==> config.mk <==
export PLATFORM = ihp-sg13g2
export DESIGN_NAME = ip_matrix_2x2_seq_mult_det_flat
export DESIGN_NICKNAME = d
export VERILOG_FILES = /design/src/rtl/ip_matrix_2x2_seq_mult_det_if.sv /design/src/rtl/ip_matrix_2x2_seq_mult_det.sv /design/src/flat_wrapper.sv
export SDC_FILE = /design/constraint.sdc
export NUM_CORES = 1
export LEC_CHECK = 0
export ABC_AREA = 1
export BUFFER_PORTS_ARGS = -buffer_cell sg13g2_buf_2
export CORE_AREA = 18 18 267 270
export DETAILED_ROUTE_END_ITERATION = 8
export DIE_AREA = 0 0 285 288
export PLACE_DENSITY = 0.85
export SYNTH_ARGS = -nofsm -noshare
export SYNTH_HDL_FRONTEND = slang
export SYNTH_SLANG_ARGS = --single-unit
==> constraint.sdc <==
create_clock -name clock -period 6.3 [get_ports clock]
set_input_delay 0.63 -clock clock [delete_from_list [all_inputs] [get_ports clock]]
set_output_delay 0.63 -clock clock [all_outputs]
set_load 0.02 [all_outputs]
==> src/rtl/ip_matrix_2x2_seq_mult_det_if.sv <==
// Avalon-MM slave bus bundle for the 2x2 matrix multiply / determinant IP.
// The master side drives address, strobes and write data; the slave returns read data and irq.
interface ip_matrix_2x2_seq_mult_det_if;
  logic [31:0] writedata;
  logic [31:0] readdata;
  logic        write;
  logic        read;
  logic        chipselect;
  logic [3:0]  in_address;
  logic        irq;

  modport master (
    output writedata, write, read, chipselect, in_address,
    input  readdata, irq
  );

  modport slave (
    input  writedata, write, read, chipselect, in_address,
    output readdata, irq
  );
endinterface

==> src/rtl/ip_matrix_2x2_seq_mult_det.sv <==
// 2x2 signed matrix product C = A x B followed by det(C), sequenced through one
// shared signed multiplier over ten steps, exposed as an Avalon-MM register slave.
module ip_matrix_2x2_seq_mult_det #(
  parameter int W = 7
) (
  input  logic                         clock,
  input  logic                         reset,
  ip_matrix_2x2_seq_mult_det_if.slave  bus
);

  localparam int CW = 2 * W + 1;
  localparam int PW = 4 * W + 2;
  localparam int DW = 4 * W + 3;

  localparam logic [0:0] ST_IDLE = 1'b0;
  localparam logic [0:0] ST_CALC = 1'b1;

  logic [0:0]              state_r;
  logic [3:0]              cnt_r;
  logic signed [W-1:0]     a_r [4];
  logic signed [W-1:0]     b_r [4];
  logic signed [CW-1:0]    c_r [4];
  logic signed [CW-1:0]    acc_r;
  logic signed [PW-1:0]    p_r;
  logic signed [DW-1:0]    det_r;
  logic                    irq_en_r;
  logic                    done_r;
  logic                    err_r;

  logic                    wr_s;
  logic                    busy_s;
  logic                    start_s;
  logic                    clr_done_s;
  logic                    err_clr_s;
  logic                    ab_wr_s;
  logic                    illegal_s;
  logic signed [W-1:0]     a_sel_s;
  logic signed [W-1:0]     b_sel_s;
  logic signed [CW-1:0]    op_a_s;
  logic signed [CW-1:0]    op_b_s;
  logic signed [PW-1:0]    prod_s;
  logic [1:0]              c_idx_s;
  logic [31:0]             rdata_s;
  logic                    unused_s;

  function automatic logic [31:0] sext_ab(input logic signed [W-1:0] v);
    return {{(32 - W){v[W-1]}}, v};
  endfunction

  function automatic logic [31:0] sext_c(input logic signed [CW-1:0] v);
    return {{(32 - CW){v[CW-1]}}, v};
  endfunction

  function automatic logic [31:0] sext_det(input logic signed [DW-1:0] v);
    return {{(32 - DW){v[DW-1]}}, v};
  endfunction

  assign wr_s       = bus.chipselect & bus.write;
  assign busy_s     = (state_r == ST_CALC);
  assign start_s    = wr_s && (bus.in_address == 4'd8) && bus.writedata[0];
  assign clr_done_s = wr_s && (bus.in_address == 4'd8) && bus.writedata[2];
  assign err_clr_s  = wr_s && (bus.in_address == 4'd9) && bus.writedata[2];
  assign ab_wr_s    = wr_s && !bus.in_address[3];
  assign illegal_s  = busy_s && (ab_wr_s || start_s || (wr_s && (bus.in_address == 4'd15)));
  assign unused_s   = ^{bus.writedata, bus.read};

  // Operand select: steps 0-7 walk row i = cnt[2], col j = cnt[1], term k = cnt[0].
  always_comb begin
    a_sel_s = a_r[{cnt_r[2], cnt_r[0]}];
    b_sel_s = b_r[{cnt_r[0], cnt_r[1]}];
    op_a_s  = '0;
    op_b_s  = '0;
    if (!cnt_r[3]) begin
      op_a_s = {{(CW - W){a_sel_s[W-1]}}, a_sel_s};
      op_b_s = {{(CW - W){b_sel_s[W-1]}}, b_sel_s};
    end else if (cnt_r == 4'd8) begin
      op_a_s = c_r[0];
      op_b_s = c_r[3];
    end else begin
      op_a_s = c_r[1];
      op_b_s = c_r[2];
    end
  end

  assign prod_s = op_a_s * op_b_s;

  // Register file, sequencer and datapath state.
  always_ff @(posedge clock) begin
    if (reset) begin
      state_r  <= ST_IDLE;
      cnt_r    <= 4'd0;
      acc_r    <= '0;
      p_r      <= '0;
      det_r    <= '0;
      irq_en_r <= 1'b0;
      done_r   <= 1'b0;
      err_r    <= 1'b0;
      for (int i = 0; i < 4; i++) begin
        a_r[i] <= '0;
        b_r[i] <= '0;
        c_r[i] <= '0;
      end
    end else begin
      if (ab_wr_s && !busy_s) begin
        if (!bus.in_address[2]) begin
          a_r[bus.in_address[1:0]] <= bus.writedata[W-1:0];
        end else begin
          b_r[bus.in_address[1:0]] <= bus.writedata[W-1:0];
        end
      end

      if (wr_s && (bus.in_address == 4'd8)) begin
        irq_en_r <= bus.writedata[1];
      end

      if (illegal_s) begin
        err_r <= 1'b1;
      end else if (err_clr_s) begin
        err_r <= 1'b0;
      end

      // Completion beats a concurrent clr_done; an idle start clears done.
      if (busy_s && (cnt_r == 4'd9)) begin
        done_r <= 1'b1;
      end else if ((start_s && !busy_s) || clr_done_s) begin
        done_r <= 1'b0;
      end

      case (state_r)
        ST_IDLE: begin
          if (start_s) begin
            state_r <= ST_CALC;
            cnt_r   <= 4'd0;
          end
        end
        ST_CALC: begin
          if (!cnt_r[3]) begin
            if (!cnt_r[0]) begin
              acc_r <= prod_s[CW-1:0];
            end else begin
              c_r[cnt_r[2:1]] <= acc_r + prod_s[CW-1:0];
            end
          end else if (cnt_r == 4'd8) begin
            p_r <= prod_s;
          end else begin
            det_r <= {p_r[PW-1], p_r} - {prod_s[PW-1], prod_s};
          end
          if (cnt_r == 4'd9) begin
            state_r <= ST_IDLE;
            cnt_r   <= 4'd0;
          end else begin
            cnt_r <= cnt_r + 4'd1;
          end
        end
        default: begin
          state_r <= ST_IDLE;
          cnt_r   <= 4'd0;
        end
      endcase
    end
  end

  assign c_idx_s = bus.in_address[1:0] - 2'd2;

  // Zero-wait-state read mux.
  always_comb begin
    rdata_s = 32'd0;
    case (bus.in_address)
      4'd0, 4'd1, 4'd2, 4'd3:     rdata_s = sext_ab(a_r[bus.in_address[1:0]]);
      4'd4, 4'd5, 4'd6, 4'd7:     rdata_s = sext_ab(b_r[bus.in_address[1:0]]);
      4'd8:                       rdata_s = {30'd0, irq_en_r, 1'b0};
      4'd9:                       rdata_s = {29'd0, err_r, done_r, busy_s};
      4'd10, 4'd11, 4'd12, 4'd13: rdata_s = sext_c(c_r[c_idx_s]);
      4'd14:                      rdata_s = sext_det(det_r);
      default:                    rdata_s = 32'd0;
    endcase
  end

  assign bus.readdata = rdata_s;
  assign bus.irq      = done_r & irq_en_r;

endmodule

==> src/flat_wrapper.sv <==
// flat-port wrapper written by rule: the top's interface ports become plain ports
module ip_matrix_2x2_seq_mult_det_flat 
#(
  parameter int W = 7
)
  (clock, reset, bus_writedata, bus_write, bus_read, bus_chipselect, bus_in_address, bus_readdata, bus_irq);
  ip_matrix_2x2_seq_mult_det_if bus_i ();
  input  logic clock;
  input  logic reset;
  input wire logic [$bits(bus_i.writedata)-1:0] bus_writedata;
  input wire logic [$bits(bus_i.write)-1:0] bus_write;
  input wire logic [$bits(bus_i.read)-1:0] bus_read;
  input wire logic [$bits(bus_i.chipselect)-1:0] bus_chipselect;
  input wire logic [$bits(bus_i.in_address)-1:0] bus_in_address;
  output wire logic [$bits(bus_i.readdata)-1:0] bus_readdata;
  output wire logic [$bits(bus_i.irq)-1:0] bus_irq;
  assign bus_i.writedata = bus_writedata;
  assign bus_i.write = bus_write;
  assign bus_i.read = bus_read;
  assign bus_i.chipselect = bus_chipselect;
  assign bus_i.in_address = bus_in_address;
  assign bus_readdata = bus_i.readdata;
  assign bus_irq = bus_i.irq;
  ip_matrix_2x2_seq_mult_det #(.W(W)) u_core (.clock(clock), .reset(reset), .bus(bus_i));
endmodule
==> run_results.csv, run 1 <==
group,metric,value,unit
critical_path,cp_max_fo,8,
yosys,ys.flop_type,"dfrbpq_1",
sta,finalHoldViolations,0,
yosys,syn_area_per_cell,11.8,µm²
critical_path,endpoint_kind,"register",
die,initial_core_util,0.640,
yosys,yosysWarnings,1,
critical_path,cpPeakStageDelay,310,ps
layout,final_cells,3624,
routing,num_vias,22300,
yosys,netlist_area,39700,µm²
routing,firstDrtPassIters,7,
yosys,synth_top_area_frac,0.250,
critical_path,setup.worst_path.start,"u_core.cnt_r[3]$_SDFFE_PP0P_",
place,placed_cells,3568,
power_and_ir_drop,p_int,2.50,mW
layout,layout-drive-gt1-share,0.0635,
power_and_ir_drop,leakage,1430,nW
sta,drv_fanout,0,
cts,cts_tree,"built",
layout,syn2layout_area_growth,6.30,%
sta,finClkSkew,14.4,ps
cts,cts-root-buf,"buf_8",
critical_path,start_kind,"register",
status,status,"finished clean",
die,num_rows,66,
sta,fin_crit_sh,0.923,
grt,grt_use_metal3,0.204,
power_and_ir_drop,combPwrFrac,0.041,
routing,drt_wl_total,86.1,mm
sta,fin_crit,5810,ps
layout,antenna_cells,0,
yosys,synth_common_cells,"nand2_1, nor2_1, a21oi_1",
yosys,yosysTopAreaCell,"dfrbpq_1",
layout,nFillCells,3232,
grt,gr-total-overflow,0,
yosys,synth_cell_type_count,37,
cts,cts-htree-levels,2,
min_path,hold_start,"u_core.b_r[0][1]$_SDFFCE_PN0P_",
min_path,holdPathStages,2,
min_path,worstHoldEndpoint,"u_core.b_r[0][1]$_SDFFCE_PN0P_",
yosys,seq_area_frac_synth,0.250,
yosys,synth-seq-cells,203,
power_and_ir_drop,power_density,70.6,nW/µm²
critical_path,worstReg2RegStart,"u_core.cnt_r[3]$_SDFFE_PP0P_",
critical_path,r2r_end,"u_core.det_r[30]$_SDFFE_PP0P_",
sta,setup_viol,0,
min_path,min-delay-path-class,"register to register",
grt,grt_max_degree,9,
grt,grt.busiest_layer,"Metal2",
critical_path,cp_common_cell,"nand2_2",
power_and_ir_drop,ir_drop,4.44,mV
die,coreArea,62000,µm²
critical_path,reg2reg_setup_slack,490,ps
cts,cts_buffer_depth,3,
sta,slew_headroom,0.664,
die,dieArea,82100,µm²
die,fp.dieW,285,µm
sta,tightest_slew,844,ps
grt,grt_pass1_vias,20600,
cts,cts_sinks,203,
routing,via_per_inst,6.15,
sta,drv_slew,0,
power_and_ir_drop,p_clk_frac,0.371,
flow_run,drv_cap,0,
routing,drt_iter0_markers,1668,
critical_path,reg2regPathDepth,45,
grt,grt_pass1_wl,133,mm
grt,grt_usage,0.133,
critical_path,crit_type,"register to register",
routing,wl_per_cell,23.8,µm
cts,path_clk_slew,30,ps
die,pin_count,74,
yosys,synth_area_leaders,"dfrbpq_1, nand2_1, xnor2_1",
grt,use_metal4,0.0105,
layout,seqCellArea,9940,µm²
sta,whs,305,ps
grt,grt_util_metal2,0.329,
layout,multi_input_area,26000,µm²
critical_path,crit_path_top_delay_cell,"dfrbpq_1",
yosys,synth.most_common_cell,"nand2_1",
power_and_ir_drop,p_switching,0.478,mW
routing,detail-route-antenna-nets,0,
yosys,synthCells,3370,
die,nWellTaps,0,
critical_path,crit_arrival,6000,ps
cts,cts_buffers,31,
place,hpwlAfterDp,70.9,mm
critical_path,required,6490,ps
place,portBuffers,47,
sta,timing.fmax,0.172,GHz
die,fp.dieH,288,µm
cts,cts-hold-fix-buffers,0,
layout,fin_nets,3664,
place,gp_congestion,0.547,
grt,antenna_found_initial,0,
power_and_ir_drop,p_seq_frac,0.588,
cts,clk_latency,310,ps
routing,drcViolationCount,0,
power_and_ir_drop,p_sw_frac,0.160,
==> registers in the layout, indices dropped and copies added (netlist names), named ones only <==
register and count:
u_core.err_r 1, u_core.det_r 31, u_core.p_r 30, u_core.busy_s 1, u_core.irq_en_r 1, u_core.done_r 1, u_core.c_r 60, u_core.a_r 28
u_core.b_r 28, u_core.cnt_r 4, u_core.acc_r 15
==> power by group through the flow <==
stage	clock network [mW]	registers, mW	logic, mW
after global routing	1.15	1.75	0.133
after floorplan	0	1.77	0.0831
after detailed placement	0	1.77	0.113
final	1.11	1.75	0.121
after CTS	1.10	1.75	0.114
after global placement	0	1.77	0.110
==> final cells by class <==
cell class,instances,area share
Inverter,287,0.0390
Sequential cell,203,0.235
Timing Repair Buffer,207,0.0408
Multi-Input combinational cell,2690,0.616
Tie cell,203,0.0349
Clock buffer,34,0.0339
==> worst max-delay path, delay by kind of cell, from the launching register on <==
| kind | cells | cell delay (ps) |
|---|---|---|
| compound gates | 1 | 160 |
| xor+xnor | 13 | 2180 |
| buf+inv | 7 | 900 |
| flops | 1 | 310 |
| simple gates | 24 | 2120 |
==> repair_timing <==
action                                  4_1_cts  5_1_grt
gates resized for setup                       0       11
setup buffers                                 0       22
endpoints found under the setup margin        0        7
==> cell usage in the layout (no fill, tap or decap), types with 29 or more instances in the layout <==
| cell | instances |
|---|---|
| nand2b_1 | 110 |
| inv_1 | 269 |
| buf_16 | 29 |
| nand2_1 | 641 |
| xnor2_1 | 262 |
| buf_2 | 56 |
| a21o_1 | 55 |
| tiehi | 203 |
| and2_1 | 63 |
| buf_1 | 141 |
| xor2_1 | 229 |
| a21oi_1 | 295 |
| a22oi_1 | 77 |
| nand2_2 | 80 |
| o21ai_1 | 272 |
| dfrbpq_1 | 203 |
| nand3_1 | 126 |
| nor2b_1 | 62 |
| nor2_1 | 325 |
==> logic make-up after synthesis <==
family,count (synthesis),synth area share
AND/OR/NAND/NOR,1494,0.305
AO/OA/AOI/OAI,704,0.170
XOR/XNOR,491,0.179
buffers and inverters,476,0.0952
flip-flops,203,0.250
multiplexers,1,0.000457
other,1,0.000183
==> metrics by stage <==
stage	setup TNS (ps)	worst slack, ps	power (mW)	utilization	cell area [µm²]
after floorplan	0	1780	1.85	-	41200
after global placement	0	600	1.88	0.653	40500
after detailed placement	0	312	1.88	0.653	40500
after CTS	0	232	2.97	0.676	41900
after global routing	-38.8	-30.5	3.03	0.681	42200
final	0	486	2.98	0.681	42200
==> how the worst max path moves through the flow <==
stage / endpoint / slack (ps) / cells past startpoint
3_5_place_dp: u_core.det_r[30]$_SDFFE_PP0P_ / 310 / 50
4_1_cts: u_core.det_r[30]$_SDFFE_PP0P_ / 230 / 50
3_3_place_gp: u_core.det_r[29]$_SDFFE_PP0P_ / 600 / 49
6_report: u_core.det_r[30]$_SDFFE_PP0P_ / 490 / 45
2_1_floorplan: u_core.det_r[29]$_SDFFE_PP0P_ / 1780 / 47
5_1_grt: u_core.det_r[30]$_SDFFE_PP0P_ / -30 / 49
==> routing by layer <==
layer | vias up | wire [µm]
Metal1 | 11200 | -
Metal2 | 9882 | 42300
Metal3 | 1201 | 36000
Metal4 | 38 | 7580
Metal5 | - | 326
Note: power is estimated with default switching activity, not from simulation.
==> run 2, diff against run 1 <==
--- a/config.mk
+++ b/config.mk
@@ -5,12 +5,12 @@
 export SDC_FILE = /design/constraint.sdc
 export NUM_CORES = 1
 export LEC_CHECK = 0
-export ABC_AREA = 1
+export ABC_AREA = 0
 export BUFFER_PORTS_ARGS = -buffer_cell sg13g2_buf_2
-export CORE_AREA = 18 18 267 270
+export CORE_AREA = 18 18 289 292
 export DETAILED_ROUTE_END_ITERATION = 8
-export DIE_AREA = 0 0 285 288
-export PLACE_DENSITY = 0.85
+export DIE_AREA = 0 0 307 310
+export PLACE_DENSITY = 0.84
 export SYNTH_ARGS = -nofsm -noshare
 export SYNTH_HDL_FRONTEND = slang
 export SYNTH_SLANG_ARGS = --single-unit
==> run_results.csv, run 2 <==
group,metric,value,unit
grt,grt_util_metal2,0.349,
yosys,synth-seq-cells,203,
power_and_ir_drop,power_density,59.3,nW/µm²
die,pin_count,74,
routing,drt_iter0_markers,2740,
sta,whs,295,ps
yosys,syn_area_per_cell,12.3,µm²
critical_path,crit_path_top_delay_cell,"or4_2",
routing,num_vias,28100,
cts,path_clk_slew,30,ps
layout,fin_nets,4341,
sta,slew_headroom,0.718,
sta,tightest_slew,708,ps
sta,fin_crit,6050,ps
sta,setup_viol,0,
sta,finalHoldViolations,0,
layout,syn2layout_area_growth,9.03,%
die,fp.dieH,310,µm
yosys,netlist_area,47100,µm²
die,fp.dieW,307,µm
min_path,hold_start,"u_core.err_r$_SDFFE_PP0P_",
grt,grt_usage,0.141,
layout,final_cell_mix,"nand2_1, buf_1, xnor2_1",
yosys,synth_common_cells,"nand2_1, xnor2_1, nor2_1",
grt,grt_max_degree,9,
sta,fin_crit_sh,0.960,
power_and_ir_drop,leakage,1670,nW
yosys,yosysTopAreaCell,"dfrbpq_1",
critical_path,endpoint_kind,"register",
yosys,synth.most_common_cell,"nand2_1",
place,portBuffers,47,
layout,final_common_cell,"nand2_1",
cts,cts_tree,"built",
status,status,"finished clean",
grt,antenna_found_initial,0,
grt,grt_use_metal3,0.215,
place,gp_congestion,0.546,
yosys,synth_area_leaders,"dfrbpq_1, xnor2_1, nand2_1",
cts,cts-root-buf,"buf_8",
die,num_rows,72,
die,initial_core_util,0.640,
cts,cts_buffer_depth,3,
place,hpwlAfterDp,85.6,mm
grt,grt_pass1_vias,24800,
cts,cts_buffers,31,
layout,layout-drive-gt1-share,0.0702,
layout,reg_top3,"u_core.c_r x60, u_core.det_r x31, u_core.p_r x30",
critical_path,start_kind,"register",
critical_path,cp_max_fo,6,
yosys,ys.flop_type,"dfrbpq_1",
sta,drv_fanout,0,
die,nWellTaps,0,
yosys,yosysWarnings,1,
routing,drcViolationCount,0,
sta,drv_slew,0,
layout,largest_register_ffs,60,
grt,grt.busiest_layer,"Metal2",
cts,cts_sinks,203,
cts,clk_latency,320,ps
die,dieArea,95200,µm²
layout,post-route-util,0.697,
grt,grt_pass1_wl,164,mm
yosys,seq_area_frac_synth,0.211,
layout,finish.instance_area,51400,µm²
flow_run,drv_cap,0,
routing,via_per_inst,6.54,
critical_path,reg2reg_setup_slack,250,ps
grt,use_metal4,0.0121,
min_path,min-delay-path-class,"register to register",
routing,detail-route-antenna-nets,0,
critical_path,worstReg2RegStart,"u_core.cnt_r[2]$_SDFFE_PP0P_",
critical_path,cp_common_cell,"o21ai_1",
layout,top_register,"u_core.c_r",
routing,firstDrtPassIters,5,
cts,cts-htree-levels,2,
grt,gr-total-overflow,0,
routing,drt_wl_total,110,mm
power_and_ir_drop,ir_drop,3.38,mV
sta,finClkSkew,18.2,ps
critical_path,crit_arrival,6230,ps
yosys,synthCells,3842,
sta,fin_setup_tns,0,ps
critical_path,cpPeakStageDelay,270,ps
sta,timing.fmax,0.165,GHz
layout,antenna_cells,0,
routing,wl_per_cell,25.6,µm
critical_path,required,6490,ps
critical_path,setup.worst_path.start,"u_core.cnt_r[2]$_SDFFE_PP0P_",
place,place_area,48300,µm²
yosys,synth_top_area_frac,0.211,
yosys,synth_cell_type_count,41,
die,coreArea,73700,µm²
critical_path,crit_type,"register to register",
run 2: through the flow:
| step | setup WS (ps) | cells | total power [mW] |
|---|---|---|---|
| floorplan | 1100 | 4044 | 1.88 |
| global placement | 196 | 4129 | 1.92 |
| detailed placement | 21.0 | 4130 | 1.92 |
| CTS | 22.0 | 4166 | 3.02 |
| global route | -149 | 4301 | 3.10 |
| finish | 253 | 4301 | 3.05 |
run 2: area by class of cell:
class                      count  area, µm²
clock buffer                  34       1430
fill                        3611      22300
inverter                      80        437
timing repair buffer         680       5710
sequential                   203       9950
tie                          203       1470
multi-input combinational   3101      32400
run 2: worst max-delay path, delay by kind of cell, from the launching register on:
| kind | cells | cell delay, ps |
|---|---|---|
| buf+inv | 12 | 1360 |
| xor+xnor | 5 | 660 |
| flops | 1 | 200 |
| compound gates | 18 | 2490 |
| simple gates | 8 | 1220 |
run 2: cells by family (layout without fill, tap and decap cells):
family / count (synthesis) / count (layout) / share of synthesized area
muxes: 97 / 97 / 0.0501
and+or+nand+nor: 1630 / 1630 / 0.289
DFF: 203 / 203 / 0.211
xor gates and xnor gates: 510 / 510 / 0.157
AOI/OAI and AO/OA: 864 / 864 / 0.186
buffers and inverters: 537 / 794 / 0.107
other: 1 / 203 / 0.000154
run 2: worst paths after layout:
check                                       end  cells past startpoint
setup / recovery  u_core.det_r[28]$_SDFFE_PP0P_                     43
hold / removal        u_core.err_r$_SDFFE_PP0P_                      2
setup reg to reg  u_core.det_r[28]$_SDFFE_PP0P_                     43
hold reg to reg       u_core.err_r$_SDFFE_PP0P_                      2
run 2: metal layers:
layer / vias up / routed length (µm)
Metal5: - / 291
Metal4: 60 / 11600
Metal3: 1710 / 45700
Metal2: 12600 / 52300
Metal1: 13700 / -
run 2: timing repair:
item                       4_1_cts  5_1_grt
hold buffers                     0        0
setup buffers                    2      136
pin swaps                        2      146
gates resized for setup          1      130
setup endpoints to repair        1       13
run 2: power breakdown:
group          switching (mW)  internal (mW)  total (mW)
logic                   0.102         0.0634       0.166
clock network           0.406          0.723        1.13
registers             0.00179           1.75        1.75
==> run 3, diff against run 2 <==
--- a/config.mk
+++ b/config.mk
@@ -7,10 +7,10 @@
 export LEC_CHECK = 0
 export ABC_AREA = 0
 export BUFFER_PORTS_ARGS = -buffer_cell sg13g2_buf_2
-export CORE_AREA = 18 18 289 292
+export CORE_AREA = 18 18 302 305
 export DETAILED_ROUTE_END_ITERATION = 8
-export DIE_AREA = 0 0 307 310
-export PLACE_DENSITY = 0.84
+export DIE_AREA = 0 0 320 323
+export PLACE_DENSITY = 0.79
 export SYNTH_ARGS = -nofsm -noshare
 export SYNTH_HDL_FRONTEND = slang
 export SYNTH_SLANG_ARGS = --single-unit
==> constraint.sdc (replaced) <==
create_clock -name clock -period 5.38 [get_ports clock]
set_input_delay 0.538 -clock clock [delete_from_list [all_inputs] [get_ports clock]]
set_output_delay 0.538 -clock clock [all_outputs]
set_load 0.02 [all_outputs]
==> run_results.csv, run 3 (same netlist as run 2, synthesis figures left out) <==
group,metric,value,unit
sta,slew_headroom,0.781,
die,num_rows,75,
sta,timing.fmax,0.163,GHz
routing,via_per_inst,6.24,
layout,post-route-util,0.721,
layout,syn2layout_area_growth,23.0,%
critical_path,cp_common_cell,"o21ai_1",
layout,finish.instance_area,58000,µm²
layout,fin_nets,5070,
critical_path,start_kind,"register",
routing,wl_per_cell,24.8,µm
routing,drt_iter0_markers,2852,
power_and_ir_drop,ir_drop,2.23,mV
power_and_ir_drop,leakage,1790,nW
grt,grt_pass1_vias,28300,
routing,drcViolationCount,0,
place,place_area,53900,µm²
grt,gr-total-overflow,0,
die,fp.dieW,320,µm
routing,num_vias,31400,
routing,detail-route-antenna-nets,0,
layout,antenna_cells,0,
critical_path,cp_top_family,"compound AO/OA/AOI/OAI gates",
critical_path,path_buf_inv,7,
critical_path,crit_arrival,6250,ps
critical_path,crit_type,"register to register",
critical_path,crit_path_top_delay_cell,"or3_2",
cts,cts_sinks,203,
sta,fin_crit_sh,1.14,
cts,cts_buffers,31,
sta,fin_crit,6120,ps
grt,grt_max_degree,9,
grt,grt_usage,0.148,
grt,antenna_found_initial,0,
sta,drv_slew,0,
cts,clk_latency,260,ps
layout,top_register,"u_core.c_r",
place,portBuffers,47,
sta,tightest_slew,550,ps
flow_run,drv_cap,0,
place,gp_congestion,0.572,
die,coreArea,80400,µm²
routing,drt_wl_total,125,mm
die,fp.dieH,323,µm
layout,largest_register_ffs,60,
sta,setup_viol,16,
cts,cts-htree-levels,2,
critical_path,cpPeakStageDelay,270,ps
cts,cts_tree,"built",
routing,firstDrtPassIters,5,
layout,final_cell_mix,"buf_1, nand2_1, xnor2_1",
layout,nFillCells,3726,
status,violations,"setup timing",
place,hpwlAfterDp,93.8,mm
sta,drv_fanout,0,
cts,cts-root-buf,"buf_16",
critical_path,endpoint_kind,"register",
layout,reg_top3,"u_core.c_r x60, u_core.det_r x31, u_core.p_r x30",
die,dieArea,103000,µm²
cts,path_clk_slew,30,ps
sta,fin_ws,-740,ps
sta,rsz0062_at_grt,"yes",
sta,finClkSkew,12.1,ps
power_and_ir_drop,power_density,63.3,nW/µm²
die,pin_count,74,
die,initial_core_util,0.586,
grt,grt_pass1_wl,185,mm
cts,cts-hold-fix-buffers,0,
status,status,"finished, violations left",
layout,layout-drive-gt1-share,0.0899,
critical_path,cp_max_fo,7,
sta,finalHoldViolations,0,
min_path,min-delay-path-class,"register to register",
critical_path,required,5510,ps
layout,final_common_cell,"buf_1",
power_and_ir_drop,total_power,3.67,mW
cts,cts_buffer_depth,3,
die,nWellTaps,0,
run 3: through the flow:
stage / setup slack [ps] / std cells / setup TNS [ps] / hold slack (ps)
after global placement: -492 / 4813 / -3720 / 284
after floorplan: 183 / 4044 / 0 / 270
after detailed placement: -617 / 4813 / -5570 / 288
after global routing: -1080 / 5030 / -13310 / 309
final: -740 / 5030 / -6190 / 296
after CTS: -263 / 4977 / -1830 / 296
run 3: metal layers:
layer / track usage / vias up / wire length [µm]
Metal1: - / 15200 / -
Metal2: 0.379 / 14000 / 58700
Metal3: 0.215 / 2134 / 49900
Metal4: 0.0166 / 79 / 15700
Metal5: 0 / - / 559
run 3: area by class of cell:
class	count	area (µm²)	area share
tie	203	1470	0.0254
sequential	203	9960	0.172
clock buffer	34	1540	0.0266
inverter	80	441	0.00761
multi-input combinational	3101	32700	0.564
timing repair buffer	1409	11900	0.205
run 3: final timing paths:
kind / slack, ps / cells past startpoint / to / from
max: -740 / 41 / u_core.det_r[28]$_SDFFE_PP0P_ / u_core.cnt_r[0]$_SDFFE_PP0P_
min: 300 / 2 / u_core.det_r[25]$_SDFFE_PP0P_ / u_core.det_r[25]$_SDFFE_PP0P_
min reg2reg: 300 / 2 / u_core.det_r[25]$_SDFFE_PP0P_ / u_core.det_r[25]$_SDFFE_PP0P_
max reg2reg: -740 / 41 / u_core.det_r[28]$_SDFFE_PP0P_ / u_core.cnt_r[0]$_SDFFE_PP0P_
run 3: tightest hold or removal path: stages, from the launching register on:
cell	delay, ps
dfrbpq_1	170
nand2_1	30
a21oi_1	50
run 3: what timing repair did:
item | in CTS | in global routing
gates resized for setup | 125 | 115
setup buffers | 131 | 79
setup endpoints to repair | 25 | 33
pin swaps | 142 | 185
cloned | 0 | 0
run 3: power by group:
group | switching [mW] | internal (mW) | total, mW
combinational | 0.130 | 0.0863 | 0.217
sequential | 0.00143 | 2.05 | 2.05
clock | 0.480 | 0.919 | 1.40
